===== src/rtl/block_emitter_pkg.sv =====
// Shared command codes, FSM encoding and ASCII constants for the block emitter.
package block_emitter_pkg;

  localparam logic [1:0] CMD_BEGIN  = 2'd0;
  localparam logic [1:0] CMD_END    = 2'd1;
  localparam logic [1:0] CMD_FILLER = 2'd2;
  localparam logic [1:0] CMD_NOP    = 2'd3;

  typedef enum logic [1:0] {
    ST_IDLE = 2'd0,
    ST_EMIT = 2'd1,
    ST_SEP  = 2'd2
  } state_t;

  localparam logic [7:0] ASCII_SPACE = 8'h20;
  localparam logic [7:0] ASCII_B     = 8'h62;
  localparam logic [7:0] ASCII_E     = 8'h65;
  localparam logic [7:0] ASCII_G     = 8'h67;
  localparam logic [7:0] ASCII_I     = 8'h69;
  localparam logic [7:0] ASCII_N     = 8'h6E;
  localparam logic [7:0] ASCII_D     = 8'h64;

  localparam logic [2:0] BEGIN_LAST_IDX = 3'd4;
  localparam logic [2:0] END_LAST_IDX   = 3'd2;

endpackage


===== src/rtl/block_emitter_word_rom.sv =====
// block_word_rom: combinational (cmd, char index) -> character plus last-character flag.
module block_word_rom
  import block_emitter_pkg::*;
#(
  parameter logic [7:0] FILL_CHAR = 8'h78
) (
  input  logic [1:0] cmd_i,
  input  logic [2:0] idx_i,
  output logic [7:0] char_o,
  output logic       last_o
);

  // Word spelling lookup; out-of-range indices read as a space.
  always_comb begin
    char_o = ASCII_SPACE;
    last_o = 1'b1;
    case (cmd_i)
      CMD_BEGIN: begin
        last_o = (idx_i == BEGIN_LAST_IDX);
        case (idx_i)
          3'd0:    char_o = ASCII_B;
          3'd1:    char_o = ASCII_E;
          3'd2:    char_o = ASCII_G;
          3'd3:    char_o = ASCII_I;
          3'd4:    char_o = ASCII_N;
          default: char_o = ASCII_SPACE;
        endcase
      end
      CMD_END: begin
        last_o = (idx_i == END_LAST_IDX);
        case (idx_i)
          3'd0:    char_o = ASCII_E;
          3'd1:    char_o = ASCII_N;
          3'd2:    char_o = ASCII_D;
          default: char_o = ASCII_SPACE;
        endcase
      end
      CMD_FILLER: begin
        last_o = 1'b1;
        char_o = FILL_CHAR;
      end
      default: begin
        last_o = 1'b1;
        char_o = ASCII_SPACE;
      end
    endcase
  end

endmodule


===== src/rtl/block_emitter.sv =====
// Emits "begin"/"end"/filler words with a trailing space and tracks nesting depth.
// Optional macro BLOCK_EMITTER_GUARD_EN rejects END at depth 0 and BEGIN at saturation.
module block_emitter
  import block_emitter_pkg::*;
#(
  parameter int unsigned DEPTH_W   = 8,
  parameter logic [7:0]  FILL_CHAR = 8'h78
) (
  input  logic               clk,
  input  logic               reset,
  input  logic [1:0]         cmd,
  input  logic               cmd_valid,
  output logic               cmd_ready,
  output logic [7:0]         out,
  output logic               out_valid,
  output logic [DEPTH_W-1:0] depth,
  output logic               balanced,
  output logic               err
);

  localparam logic [DEPTH_W-1:0] DEPTH_MAX = {DEPTH_W{1'b1}};
  localparam logic [DEPTH_W-1:0] DEPTH_ONE = {{(DEPTH_W-1){1'b0}}, 1'b1};

  state_t             state_q, state_d;
  logic [1:0]         cmd_q, cmd_d;
  logic [2:0]         idx_q, idx_d;
  logic               last_q, last_d;
  logic [7:0]         out_q, out_d;
  logic               out_valid_q, out_valid_d;
  logic [DEPTH_W-1:0] depth_q, depth_d;
  logic               broken_q, broken_d;
  logic               balanced_q, balanced_d;
  logic               err_q, err_d;

  logic [1:0] rom_cmd;
  logic [2:0] rom_idx;
  logic [7:0] rom_char;
  logic       rom_last;
  logic       accept;
  logic       at_zero;
  logic       at_max;
  logic       reject;

  assign cmd_ready = reset && (state_q != ST_EMIT);
  assign accept    = cmd_valid && cmd_ready;
  assign at_zero   = (depth_q == {DEPTH_W{1'b0}});
  assign at_max    = (depth_q == DEPTH_MAX);

`ifdef BLOCK_EMITTER_GUARD_EN
  assign reject = accept && (((cmd == CMD_END) && at_zero) ||
                             ((cmd == CMD_BEGIN) && at_max));
`else
  assign reject = 1'b0;
`endif

  // While emitting, look ahead to the next character; otherwise the first char of the incoming cmd.
  always_comb begin
    rom_cmd = cmd;
    rom_idx = 3'd0;
    if (state_q == ST_EMIT) begin
      rom_cmd = cmd_q;
      rom_idx = idx_q + 3'd1;
    end else begin
      rom_cmd = cmd;
      rom_idx = 3'd0;
    end
  end

  block_word_rom #(
    .FILL_CHAR (FILL_CHAR)
  ) u_rom (
    .cmd_i  (rom_cmd),
    .idx_i  (rom_idx),
    .char_o (rom_char),
    .last_o (rom_last)
  );

  // Next-state, output and depth bookkeeping.
  always_comb begin
    state_d     = state_q;
    cmd_d       = cmd_q;
    idx_d       = idx_q;
    last_d      = last_q;
    out_d       = ASCII_SPACE;
    out_valid_d = 1'b0;
    depth_d     = depth_q;
    broken_d    = broken_q;
    err_d       = reject;

    case (state_q)
      ST_EMIT: begin
        if (last_q) begin
          state_d     = ST_SEP;
          out_valid_d = 1'b1;
        end else begin
          idx_d       = idx_q + 3'd1;
          out_d       = rom_char;
          last_d      = rom_last;
          out_valid_d = 1'b1;
        end
      end
      ST_IDLE, ST_SEP: begin
        // A rejected command behaves like NOP so SEP still lasts a single cycle.
        if (accept && (cmd != CMD_NOP) && !reject) begin
          state_d     = ST_EMIT;
          cmd_d       = cmd;
          idx_d       = 3'd0;
          out_d       = rom_char;
          last_d      = rom_last;
          out_valid_d = 1'b1;
        end else begin
          state_d = ST_IDLE;
        end
      end
      default: begin
        state_d = ST_IDLE;
      end
    endcase

    if (accept && !reject) begin
      if (cmd == CMD_BEGIN) begin
        if (!at_max) begin
          depth_d = depth_q + DEPTH_ONE;
        end else begin
          depth_d = depth_q;
        end
      end else if (cmd == CMD_END) begin
        if (!at_zero) begin
          depth_d = depth_q - DEPTH_ONE;
        end else begin
          broken_d = 1'b1;
        end
      end else begin
        depth_d = depth_q;
      end
    end else begin
      depth_d = depth_q;
    end

    balanced_d = (depth_d == {DEPTH_W{1'b0}}) && !broken_d;
  end

  // State and registered outputs with synchronous active-low reset.
  always_ff @(posedge clk) begin
    if (!reset) begin
      state_q     <= ST_IDLE;
      cmd_q       <= CMD_NOP;
      idx_q       <= 3'd0;
      last_q      <= 1'b0;
      out_q       <= ASCII_SPACE;
      out_valid_q <= 1'b0;
      depth_q     <= {DEPTH_W{1'b0}};
      broken_q    <= 1'b0;
      balanced_q  <= 1'b1;
      err_q       <= 1'b0;
    end else begin
      state_q     <= state_d;
      cmd_q       <= cmd_d;
      idx_q       <= idx_d;
      last_q      <= last_d;
      out_q       <= out_d;
      out_valid_q <= out_valid_d;
      depth_q     <= depth_d;
      broken_q    <= broken_d;
      balanced_q  <= balanced_d;
      err_q       <= err_d;
    end
  end

  assign out       = out_q;
  assign out_valid = out_valid_q;
  assign depth     = depth_q;
  assign balanced  = balanced_q;
  assign err       = err_q;

endmodule

===== config.mk =====
export PLATFORM = ihp-sg13g2
export DESIGN_NAME = block_emitter
export DESIGN_NICKNAME = d
export VERILOG_FILES = /design/src/rtl/block_emitter_pkg.sv /design/src/rtl/block_emitter_word_rom.sv /design/src/rtl/block_emitter.sv
export SDC_FILE = /design/constraint.sdc
export NUM_CORES = 1
export LEC_CHECK = 0
export BUFFER_PORTS_ARGS = -buffer_cell sg13g2_buf_2
export CAP_MARGIN = 20
export CORE_MARGIN = 20
export CORE_UTILIZATION = 25
export CTS_BUF_LIST = sg13g2_buf_8
export DETAILED_ROUTE_END_ITERATION = 8
export GPL_TIMING_DRIVEN = 0
export SLEW_MARGIN = 20
export SYNTH_ARGS = -nofsm -noshare
export SYNTH_HDL_FRONTEND = slang
export SYNTH_SLANG_ARGS = --single-unit

===== constraint.sdc =====
create_clock -name clk -period 1.6 [get_ports clk]
set_clock_uncertainty 0.15 [all_clocks]
set_input_delay 0.16 -clock clk [delete_from_list [all_inputs] [get_ports clk]]
set_output_delay 0.16 -clock clk [all_outputs]
set_load 0.01 [all_outputs]

* Word level (Yosys, flattened, before mapping)
Cells that the tools add are included.
** Operators by class
- Reductions and logical operators :: 16
- $add $sub $neg :: 3
- Mux-type cells :: 29
- Equality and inequality tests :: 15
** Operators by type and width (count)
- 8-bit 2-to-1 mux :: 7
- 7-bit case mux with 5 select lines :: 1
- 8-bit case mux with 3 select lines :: 1
- 7-bit case mux with 3 select lines :: 1
- 8-bit logical NOT :: 2
- 8-bit case mux with 2 select lines :: 1
- 3-bit 2-to-1 mux :: 3
- 8-bit by 1-bit adder with 8-bit output (second input constant) :: 1
- 8-bit equality test (second input constant) :: 1
- 1-bit 2-to-1 mux :: 8
- 2-bit != test (second input constant) :: 4
- 8-bit by 1-bit subtractor with 8-bit output (second input constant) :: 1
- 2-bit by 1-bit equality test with 1-bit output (second input constant) :: 3
- 3-bit by 2-bit equality test with 1-bit output (second input constant) :: 2
- 2-bit logical NOT :: 3
- 1-bit case mux with 2 select lines :: 3
- 3-bit case mux with 2 select lines :: 1
- 2-bit equality test (second input constant) :: 2
- 1-bit logical AND :: 4
- 2-bit 2-to-1 mux :: 2
- 2-bit case mux with 2 select lines :: 1
- 2-bit AND reduction :: 2
- 3-bit by 1-bit adder with 3-bit output (second input constant) :: 1
- 3-bit by 1-bit equality test with 1-bit output (second input constant) :: 1
- other kinds (7) :: 7
** Storage, ports and cells
- Register bits :: 27
- Word-level logic and storage cells :: 72
- Input bits :: 5

* Logic depth before layout (Yosys ltp)
Gate-level depths: netlist (run 1).
- Depth after elaboration :: 7
- Gate-level depth with buffers :: 8
- Depth with buffers taken out :: 7

* By module
A second synthesis (run 1) with hierarchy kept.
** Unflattened totals
- Cells, all modules :: 228
- Area, all modules :: 3385.5 um^2
** By module, submodules not included
- block_emitter :: area each 3042.6 um^2, times used 1, sequential area each 1322.7 um^2, cells each 194
- block_word_rom :: area each 342.9 um^2, times used 1, sequential area each 0.0 um^2, cells each 34

* Least setup slack after synthesis (run 1)
No wires, ideal clock.
- Path kind :: flip-flop to flip-flop
- From :: register depth_q[2] (netlist: depth[2])
- To :: register balanced_q (netlist: balanced)
- Stages on the path, launching flop included :: 8
- Setup slack :: 230 ps
- Arrival time :: 1092 ps
- Period minus slack after synthesis :: 1370 ps
- Buffers on the path :: 0
- Setup time :: 128 ps
- Cell sequence :: dfrbpq_1 -> and4_2 -> nand3_1 -> mux2_1 -> a22oi_1 -> a221oi_1 -> nand3b_1 -> o21ai_1
** Between the ends
- Cells in the longest elaborated chain, start to end :: 7
- Elaborated cells between the ends (all ways) :: 16
- Classes of those cells :: 2 x add/sub; 1 x eq/ne; 9 x mux; 4 x reduce/logical
** Ends and longest elaborated chain
- start: declaration :: RTL line block_emitter.sv:30 : logic [DEPTH_W-1:0] depth_q, depth_d;
- start signal: assignment :: RTL line block_emitter.sv:152 : depth_q <= {DEPTH_W{1'b0}};
- start signal: assignment :: RTL line block_emitter.sv:163 : depth_q <= depth_d;
- 8-bit by 1-bit subtractor with 8-bit output / 8-bit logical NOT (equally long branches) :: RTL line block_emitter.sv:129, block_emitter.sv:46
- 8-bit 2-to-1 mux / 1-bit 2-to-1 mux (equally long branches) :: RTL line block_emitter.sv:128 : if (!at_zero) begin
- 8-bit 2-to-1 mux / 1-bit 2-to-1 mux (equally long branches) :: RTL line block_emitter.sv:127 : end else if (cmd == CMD_END) begin
- 8-bit 2-to-1 mux / 1-bit 2-to-1 mux (equally long branches) :: RTL line block_emitter.sv:121 : if (cmd == CMD_BEGIN) begin
- 8-bit 2-to-1 mux / 1-bit 2-to-1 mux (equally long branches) :: RTL line block_emitter.sv:120 : if (accept && !reject) begin
- 8-bit logical NOT / 1-bit logical NOT (equally long branches) :: RTL line block_emitter.sv:140 : balanced_d = (depth_d == {DEPTH_W{1'b0}}) && !broken_d;
- 1-bit logical AND * :: RTL line block_emitter.sv:140
- end signal: assignment :: RTL line block_emitter.sv:165 : balanced_q <= balanced_d;
- end: declaration :: RTL line block_emitter.sv:32 : logic balanced_q, balanced_d;
Every way passes the cells marked *; elsewhere a longest branch is shown, timed or not.
A chain may end at the register's enable or synchronous reset.

* Worst setup path after layout (run 1)
- From :: register depth_q[1] (netlist: depth[1])
- To :: register balanced_q (netlist: balanced)
The elaborated chain is that of the path after synthesis.

==> metrics.cfg, run 1 <==
[global_routing]
grt_use_total = 0.04011
grt_max_degree = 9
grt-ovfl-total = 0
first_global_vias = 1765
antenna_found_initial = 0
grt_pass1_wl_um = 10800

[floorplan]
fp.dieW_um = 151.7
core_area_um2 = 11790
start_util = 0.2645
well_tap_count = 0
die_area_um2 = 23000
ios = 25
die_h_um = 151.7
rows = 28

[worst_setup_path]
crit_path_max_fanout = 4
arrival_ns = 1.45
crit_type = reg -> reg
ff2ff_setup_slack_ns = 0.004
critPathRequiredTime_ns = 1.46
worst_setup_path_start_kind = flop
critPathCaptureType = flop

[pwr]
power.internal_mw = 1.207
p_leak_nw = 505.0
p_per_area_nw_per_um2 = 382.1
peakVddDrop_mv = 3.935
combPwrFrac = 0.146
p_total_mw = 1.511
sw_frac_of_total = 0.2003
sequentialPowerShare = 0.587
net-switching-power_mw = 0.3026
clkPwrFrac = 0.267

[cts]
holdBufCountCts = 0
cts_tree = done
numCtsBuffers = 5
htreeDepth = 2
clk_pin_slew_worst_paths_ns = 0.03
clkSinkCount = 25
clock_path_buffers = 2
clk_latency_ns = 0.14
clockRootBuffer = buf_8

[sta]
period_needed_ns = 1.596
slew_headroom = 0.8903
rsz0062_at_grt = true
hold_slack_ns = 0.06571
worst_slew_pin_slew_ns = 0.2750
fmax_mhz = 626.4
fanout_violations = 0
setup_viol = 0
report.final.slew_viol_count = 0
min_period_over_period = 0.9978
finalHoldViolations = 0

[yosys]
synthCells = 227
avgSynthCellArea_um2 = 13.73
syn_area_um2 = 3117
synthDistinctLibCells = 34
yosysWarnings = 1
ys.flop_type = dfrbpq_1
synth_common_cells = nor2_1 (32), a21oi_1 (28), dfrbpq_1 (25)
yosysTopAreaCell = dfrbpq_1
netlist.area_leader.share = 0.3929
ys_ff_latch = 25
synthTopCellsByArea = dfrbpq_1 (39%), a21oi_1 (8.1%), nor2_1 (7.5%), o21ai_1 (5.5%), nand2_1 (4.0%)
synth.most_common_cell = nor2_1
seq_area_frac_synth = 0.3929

[place]
place.gp.congestion = 0.4869
portBuffers = 21
dp_hpwl_um = 5112

[finish]
nFillCells = 798
final_nets = 315
syn_to_final_growth_pct = 26.83
drive_gt1_frac = 0.1801
n_antenna_cell = 0
utilization = 0.3354

[job]
max_cap_violations = 0

[worst_hold_path]
hp-class = in -> reg

[status]
status = finished, final reports clean

[routing]
firstDrtPassIters = 4
wl_um = 6779
first_iter_violations = 205
drc = 0
ant_nets = 0
wl_per_cell_um = 21.80
avgViaCountPerCell = 6.026
vias = 1874

-- worst paths after layout --
check	start	to	cells after the start
worst max-delay path	depth[1]	balanced	8
worst min register to register	broken_q	broken_q	2
worst max register to register	depth[1]	balanced	8
worst min-delay path	reset	cmd_q[1]	2
-- placed cells by master (no fill, tap or decap), types with 10 or more instances in the layout --
cell,netlist,final
nor3_1,11,10
inv_1,10,13
buf_1,7,26
nor2_1,32,32
buf_2,3,30
nand2b_1,12,11
o21ai_1,19,19
a21oi_1,28,25
tiehi,1,26
dfrbpq_1,25,23
nand2_1,17,17
-- per-layer routing --
| metal | vias up | wire length, um | global-route usage |
|---|---|---|---|
| Metal1 | 952 | - | - |
| Metal2 | 836 | 3378 | 0.1064 |
| Metal3 | 86 | 2927 | 0.05975 |
| Metal4 | 0 | 473 | 0 |
| Metal5 | - | 0 | 0 |
-- cells by family after synthesis --
kind of cell,after synthesis,share of synthesized area
AO/OA/AOI/OAI,59,0.1827
buffers and inverters,23,0.05938
flip-flops,25,0.3929
multiplexers,4,0.02328
other,2,0.004657
AND/OR/NAND/NOR,114,0.3370
-- critical path, cell delays in order (launching register included) --
cell      delay [ns]
dfrbpq_2        0.20
buf_8           0.08
buf_16          0.07
nor4_2          0.20
nand3b_1        0.17
nand3b_1        0.15
a221oi_1        0.20
nand3b_1        0.11
o21ai_1         0.12
-- sequential cells by signal, indices dropped and copies added, names as in the netlist --
register and count:
out 6, depth 8, last_q 1, state_q 2, cmd_q 2, idx_q 3
broken_q 1, out_valid 1, balanced 1
-- area by class of cell --
class | count | area [um2] | share of cell area
timing repair buffer | 50 | 479.0 | 0.1212
clock buffer | 5 | 117.9 | 0.02983
multi-input combinational | 177 | 1722 | 0.4355
sequential | 25 | 1228 | 0.3107
clock inverter | 3 | 16.33 | 0.004130
buffer | 13 | 132.5 | 0.03350
tie | 28 | 203.2 | 0.05140
inverter | 10 | 54.43 | 0.01377
-- what timing repair did --
action | CTS | global route
gates resized for setup | 3 | 19
endpoints found under the setup margin | 1 | 3
pin swaps | 3 | 12
setup buffers | 2 | 15
-- metrics by stage --
| stage | cell area (um2) | worst slack, ns | instances | TNS (ns) |
|---|---|---|---|---|
| 2_1_floorplan | 3306 | 0.2301 | 253 | 0 |
| 3_3_place_gp | 3496 | 0.01900 | 274 | 0 |
| 3_5_place_dp | 3583 | -0.05766 | 286 | -0.05766 |
| 4_1_cts | 3738 | 0.003382 | 296 | 0 |
| 5_1_grt | 3954 | -0.03319 | 311 | -0.03319 |
| 6_report | 3954 | 0.003505 | 311 | 0 |
-- power by group through the flow --
| stage | clock network [mW] | logic (mW) | registers (mW) |
|---|---|---|---|
| final | 0.403 | 0.221 | 0.886 |
| after global routing | 0.439 | 0.244 | 0.888 |
| after global placement | 0 | 0.182 | 0.895 |
| after CTS | 0.417 | 0.196 | 0.885 |
| after detailed placement | 0 | 0.191 | 0.893 |
| after floorplan | 0 | 0.132 | 0.894 |
(Power assumes the default switching activity.)
==> run 2: changes to the inputs <==
- ABC_AREA: unset -> 1
- PLACE_DENSITY_LB_ADDON: unset -> 0.12
==> run 2 against run 1 <==
Against the previous run:
- area after synthesis shrank 7.0%
- sequential share of layout area grew 2.7 points
- non-clock buffer count shrank 12
- largest power group unchanged
==> metrics.cfg, run 2 <==
[status]
status = finished, final reports clean

[worst_setup_path]
worst_setup_path_start_kind = flop
crit_path_max_fanout = 4
crit_type = reg -> reg
critPathCaptureType = flop
critPathRequiredTime_ns = 1.48
crit_start = depth[0]
r2r-start = depth[0]
arrival_ns = 1.40

[yosys]
synth.mux.area_fraction = 0
ys_ff_latch = 25
synth-xor-area-share = 0.02004
synthTopCellsByArea = dfrbpq_1 (42%), nand2_1 (11%), nor2_1 (9.5%), a21oi_1 (5.6%), inv_1 (4.7%)
syn_area_um2 = 2898
netlist.area_leader.share = 0.4227
yosysTopAreaCell = dfrbpq_1
synth.most_common_cell = nand2_1
synth-compound-area-share = 0.1095
synthCells = 227
synth_common_cells = nand2_1 (44), nor2_1 (38), dfrbpq_1 (25), inv_1 (25), a21oi_1 (18)
synth_comb_area_leader = simple AND/OR/NAND/NOR gates
ys.flop_type = dfrbpq_1
avgSynthCellArea_um2 = 12.76
synthSimpleGateAreaFrac = 0.3732
yosysWarnings = 1
seq_area_frac_synth = 0.4227
synthDistinctLibCells = 22

[place]
place.gp.congestion = 0.4767
pre_cts_ws_ns = -0.2134
dp_hpwl_um = 4583
dpl_cell_area_um2 = 3299
portBuffers = 21

[sta]
slew_headroom = 0.8995
finalHoldViolations = 0
setup_ws_ns = 0.07338
min_period_over_period = 0.9541
period_needed_ns = 1.527
rsz0062_at_grt = true
fanout_violations = 0
worst_slew_pin_slew_ns = 0.2521
fmax_mhz = 655.0
report.final.slew_viol_count = 0
setup_viol = 0

[global_routing]
first_global_vias = 1576
grt-ovfl-total = 0
grt_max_degree = 9
grt_pass1_wl_um = 9460
antenna_found_initial = 0
grt_use_total = 0.03881

[routing]
ant_nets = 0
wl_per_cell_um = 19.50
drc = 0
avgViaCountPerCell = 5.123
firstDrtPassIters = 4
first_iter_violations = 75
wl_um = 6006
vias = 1578

[worst_hold_path]
hp-start = reset
hp-class = in -> reg

[pwr]
p_per_area_nw_per_um2 = 421.4
sw_frac_of_total = 0.2109
p_leak_nw = 459.4
peakVddDrop_mv = 5.796
sequentialPowerShare = 0.584
power.internal_mw = 1.213
combPwrFrac = 0.155
net-switching-power_mw = 0.3242
clkPwrFrac = 0.261

[cts]
clk_latency_ns = 0.15
numCtsBuffers = 5
clockRootBuffer = buf_8
clock_path_buffers = 2
holdBufCountCts = 0
clkSinkCount = 25
clk_pin_slew_worst_paths_ns = 0.03
cts_tree = done
htreeDepth = 2

[floorplan]
die_area_um2 = 21800
die_h_um = 147.7
start_util = 0.2652
core_area_um2 = 10920
ios = 25
rows = 27
well_tap_count = 0
fp.dieW_um = 147.7

[finish]
largest_reg_flops = 8
n_antenna_cell = 0
layout_common_cells = nand2_1 (43), nor2_1 (34), tiehi (26), buf_2 (26)
nFillCells = 767
finish.instance_area_um2 = 3649
final_nets = 312
final_common_cell = nand2_1
syn_to_final_growth_pct = 25.92
drive_gt1_frac = 0.2273

[job]
max_cap_violations = 0

run 2: changes by cell type after synthesis, sizes merged, moves of 7 or more:
cell    delta
nand2b     -8
a21oi     -10
o21ai      -7
nor2       +9
inv       +20
buf        -9
nand3      +8
nand2     +36
run 2: power by group through the flow:
stage                     Sequential [mW]  Clock (mW)  Combinational [mW]
after global placement              0.904           0               0.208
final                               0.898       0.402               0.238
after global routing                0.900       0.443               0.270
after floorplan                     0.905           0               0.144
after CTS                           0.896       0.420               0.216
after detailed placement            0.904           0               0.209
run 2: through the flow:
step | total power [mW] | setup TNS (ns) | util | hold WS, ns | std cells
global placement | 1.112 | -0.6612 | 0.3000 | 0.1507 | 274
detailed placement | 1.113 | -1.018 | 0.3019 | 0.1476 | 277
CTS | 1.532 | -0.02355 | 0.3169 | 0.06736 | 288
finish | 1.538 | 0 | 0.3340 | 0.07381 | 308
global route | 1.613 | -0.07705 | 0.3340 | 0.07464 | 308
floorplan | 1.049 | 0 | - | 0.07562 | 253
run 2: worst paths after layout:
check / endpoint / slack (ns) / cells past startpoint
worst max-delay path: balanced / 0.07 / 14
worst min-delay path: balanced / 0.07 / 2
worst max register to register: balanced / 0.07 / 14
worst min register to register: state_q[1] / 0.17 / 2
run 2: routing by layer:
metal   share of wire  wire length [um]  vias up  track usage
Metal1              -                 -      876            -
Metal2           0.54              3216      684      0.09165
Metal3           0.45              2703       18      0.06644
Metal4          0.014                86        0            0
Metal5              0                 0        -            0
run 2: layout make-up:
cell class / count / area [um2] / share of cell area
buffer: 4 / 29.03 / 0.007956
clock buffer: 5 / 117.9 / 0.03232
clock inverter: 3 / 16.33 / 0.004475
inverter: 30 / 177.8 / 0.04873
multi-input combinational: 166 / 1482 / 0.4063
sequential: 25 / 1234 / 0.3381
tie: 28 / 203.2 / 0.05569
timing repair buffer: 47 / 388.3 / 0.1064
run 2: timing repair:
| item | in CTS | in global routing |
|---|---|---|
| setup buffers | 3 | 20 |
| resized for setup | 2 | 15 |
| pin swaps | 2 | 11 |
| setup endpoints to repair | 6 | 12 |
run 2: logic make-up (layout without fill, tap and decap cells):
group                  count (synthesis)  in the layout
AND/OR/NAND/NOR                      128            128
other                                  2             28
flip-flops                            25             25
XOR/XNOR                               4              4
buffers and inverters                 34             89
AO/OA/AOI/OAI                         34             34
run 2: worst max-delay path: stages (launching register included):
cell and delay, ns:
dfrbpq_2 0.20, nor2_2 0.09, nand4_1 0.10, buf_2 0.11
buf_1 0.09, o21ai_1 0.14, buf_2 0.13, nor2_1 0.04
nor2b_2 0.06, nand2_2 0.05, nand2_2 0.04, nand2_2 0.05
nor2_2 0.06, nand2_2 0.06, nand2_2 0.03
==> run 3: changes to the inputs <==
- clock period: 1.6 -> 1.5 ns (I/O delays scaled with it)
==> run 3 against run 2 <==
Against the previous run:
- the run now ends with negative setup slack unresolved
- sequential power grew 6.6%
- cell area increased by 2.2%
- sequential share of layout area decreased by 0.74 points
- sequential cell count did not move
- die area unchanged
- cell count rose by 1.6%
- critical path depth unchanged
- utilization rose by 0.75 points
- clock-buffer cell count is the same
- global-route usage up 0.12 points
- critical endpoint unchanged
==> metrics.cfg, run 3 (synthesis gave the netlist of run 2 again) <==
[finish]
final_common_cell = nand2_1
n_antenna_cell = 0
largest_reg_flops = 8
layout_common_cells = nand2_1 (42), nor2_1 (32), buf_1 (29), tiehi (26)
nFillCells = 764
drive_gt1_frac = 0.2428
syn_to_final_growth_pct = 28.74
area.sequential_um2 = 1234
multi_input_area_um2 = 1499
final_nets = 317

[worst_setup_path]
critPathCaptureType = flop
worst_setup_path_start_kind = flop
crit_type = reg -> reg
arrival_ns = 1.41
critPathRequiredTime_ns = 1.38
crit_path_max_fanout = 3

[sta]
setup_viol = 1
setup_ws_ns = -0.02802
slew_headroom = 0.8862
worst_slew_pin_slew_ns = 0.2853
min_period_over_period = 1.019
report.final.slew_viol_count = 0
fanout_violations = 0
tns_ns = -0.02802
rsz0062_at_grt = true
period_needed_ns = 1.528
finalHoldViolations = 0
fmax_mhz = 654.4
hold_slack_ns = 0.06194

[place]
place.gp.congestion = 0.4767
dp_hpwl_um = 4583
portBuffers = 21

[cts]
cts_tree = done
clk_latency_ns = 0.15
clkSinkCount = 25
numCtsBuffers = 5
htreeDepth = 2
clock_path_buffers = 2
clockRootBuffer = buf_8
clk_pin_slew_worst_paths_ns = 0.03

[status]
status = finished, violations left
violations = negative setup slack

[routing]
ant_nets = 0
wl_um = 6164
firstDrtPassIters = 4
first_iter_violations = 84
avgViaCountPerCell = 5.131
vias = 1606
drc = 0
wl_per_cell_um = 19.69

[global_routing]
grt_pass1_wl_um = 9777
grt_max_degree = 9
first_global_vias = 1621
grt-ovfl-total = 0
grt_use_total = 0.03996
antenna_found_initial = 0

[pwr]
peakVddDrop_mv = 6.810
p_leak_nw = 455.8
p_per_area_nw_per_um2 = 444.4

[floorplan]
start_util = 0.2652
ios = 25
die_area_um2 = 21800
rows = 27
well_tap_count = 0
core_area_um2 = 10920
fp.dieW_um = 147.7
die_h_um = 147.7

[worst_hold_path]
hp-class = in -> reg

[job]
max_cap_violations = 0

[run 3: layout make-up]
cell class,count,area share
inverters,30,0.04815
plain buffers,4,0.007782
clock buffers,5,0.03161
tie cells,28,0.05447
repair buffers,52,0.1211
clock inverters,3,0.004377
multi-input cells,166,0.4018
flip-flops and latches,25,0.3307
[run 3: worst max-delay path: stages, from the launching register on]
cell and delay [ns]:
dfrbpq_2 0.19, nor2_2 0.08, nand4_1 0.12, buf_2 0.12
buf_1 0.09, o21ai_1 0.12, buf_1 0.11, nor2_1 0.04
nor2_1 0.06, nand2_1 0.07, nand2_2 0.05, nand2_2 0.05
nor2b_2 0.07, nand2_2 0.07, nand2_2 0.03
[run 3: timing repair]
item | CTS | global route
setup buffers | 12 | 16
pin swaps | 6 | 10
endpoints found under the setup margin | 16 | 11
resized for setup | 7 | 18
hold buffers | 0 | 0
[run 3: per-layer routing]
metal | part of all wire | vias up | wire, um | GRT usage
Metal1 | - | 886 | - | -
Metal2 | 0.54 | 692 | 3338 | 0.09676
Metal3 | 0.44 | 28 | 2693 | 0.06660
Metal4 | 0.021 | 0 | 132 | 0
Metal5 | 0 | - | 0 | 0
[run 3: metrics by stage]
| step | cell area, um2 | util | cells | total power [mW] | setup WS (ns) |
|---|---|---|---|---|---|
| global placement | 3277 | 0.3000 | 274 | 1.186 | -0.2952 |
| detailed placement | 3299 | 0.3019 | 277 | 1.187 | -0.3034 |
| global route | 3730 | 0.3415 | 313 | 1.740 | -0.1794 |
| CTS | 3547 | 0.3247 | 297 | 1.642 | -0.02531 |
| finish | 3730 | 0.3415 | 313 | 1.658 | -0.02802 |
| floorplan | 3086 | - | 253 | 1.119 | 0.07501 |
[run 3: worst paths after layout]
kind                            cells after the start          to  startpoint  slack, ns
worst max-delay path                               14    balanced    depth[1]      -0.03
worst min-delay path                                2    balanced       reset       0.06
worst max register to register                     14    balanced    depth[1]      -0.03
worst min register to register                      2  state_q[1]      last_q       0.17
[run 3: power breakdown]
group | internal (mW) | switching (mW)
Sequential | 0.942 | 0.0153
Combinational | 0.113 | 0.160
Clock | 0.252 | 0.175
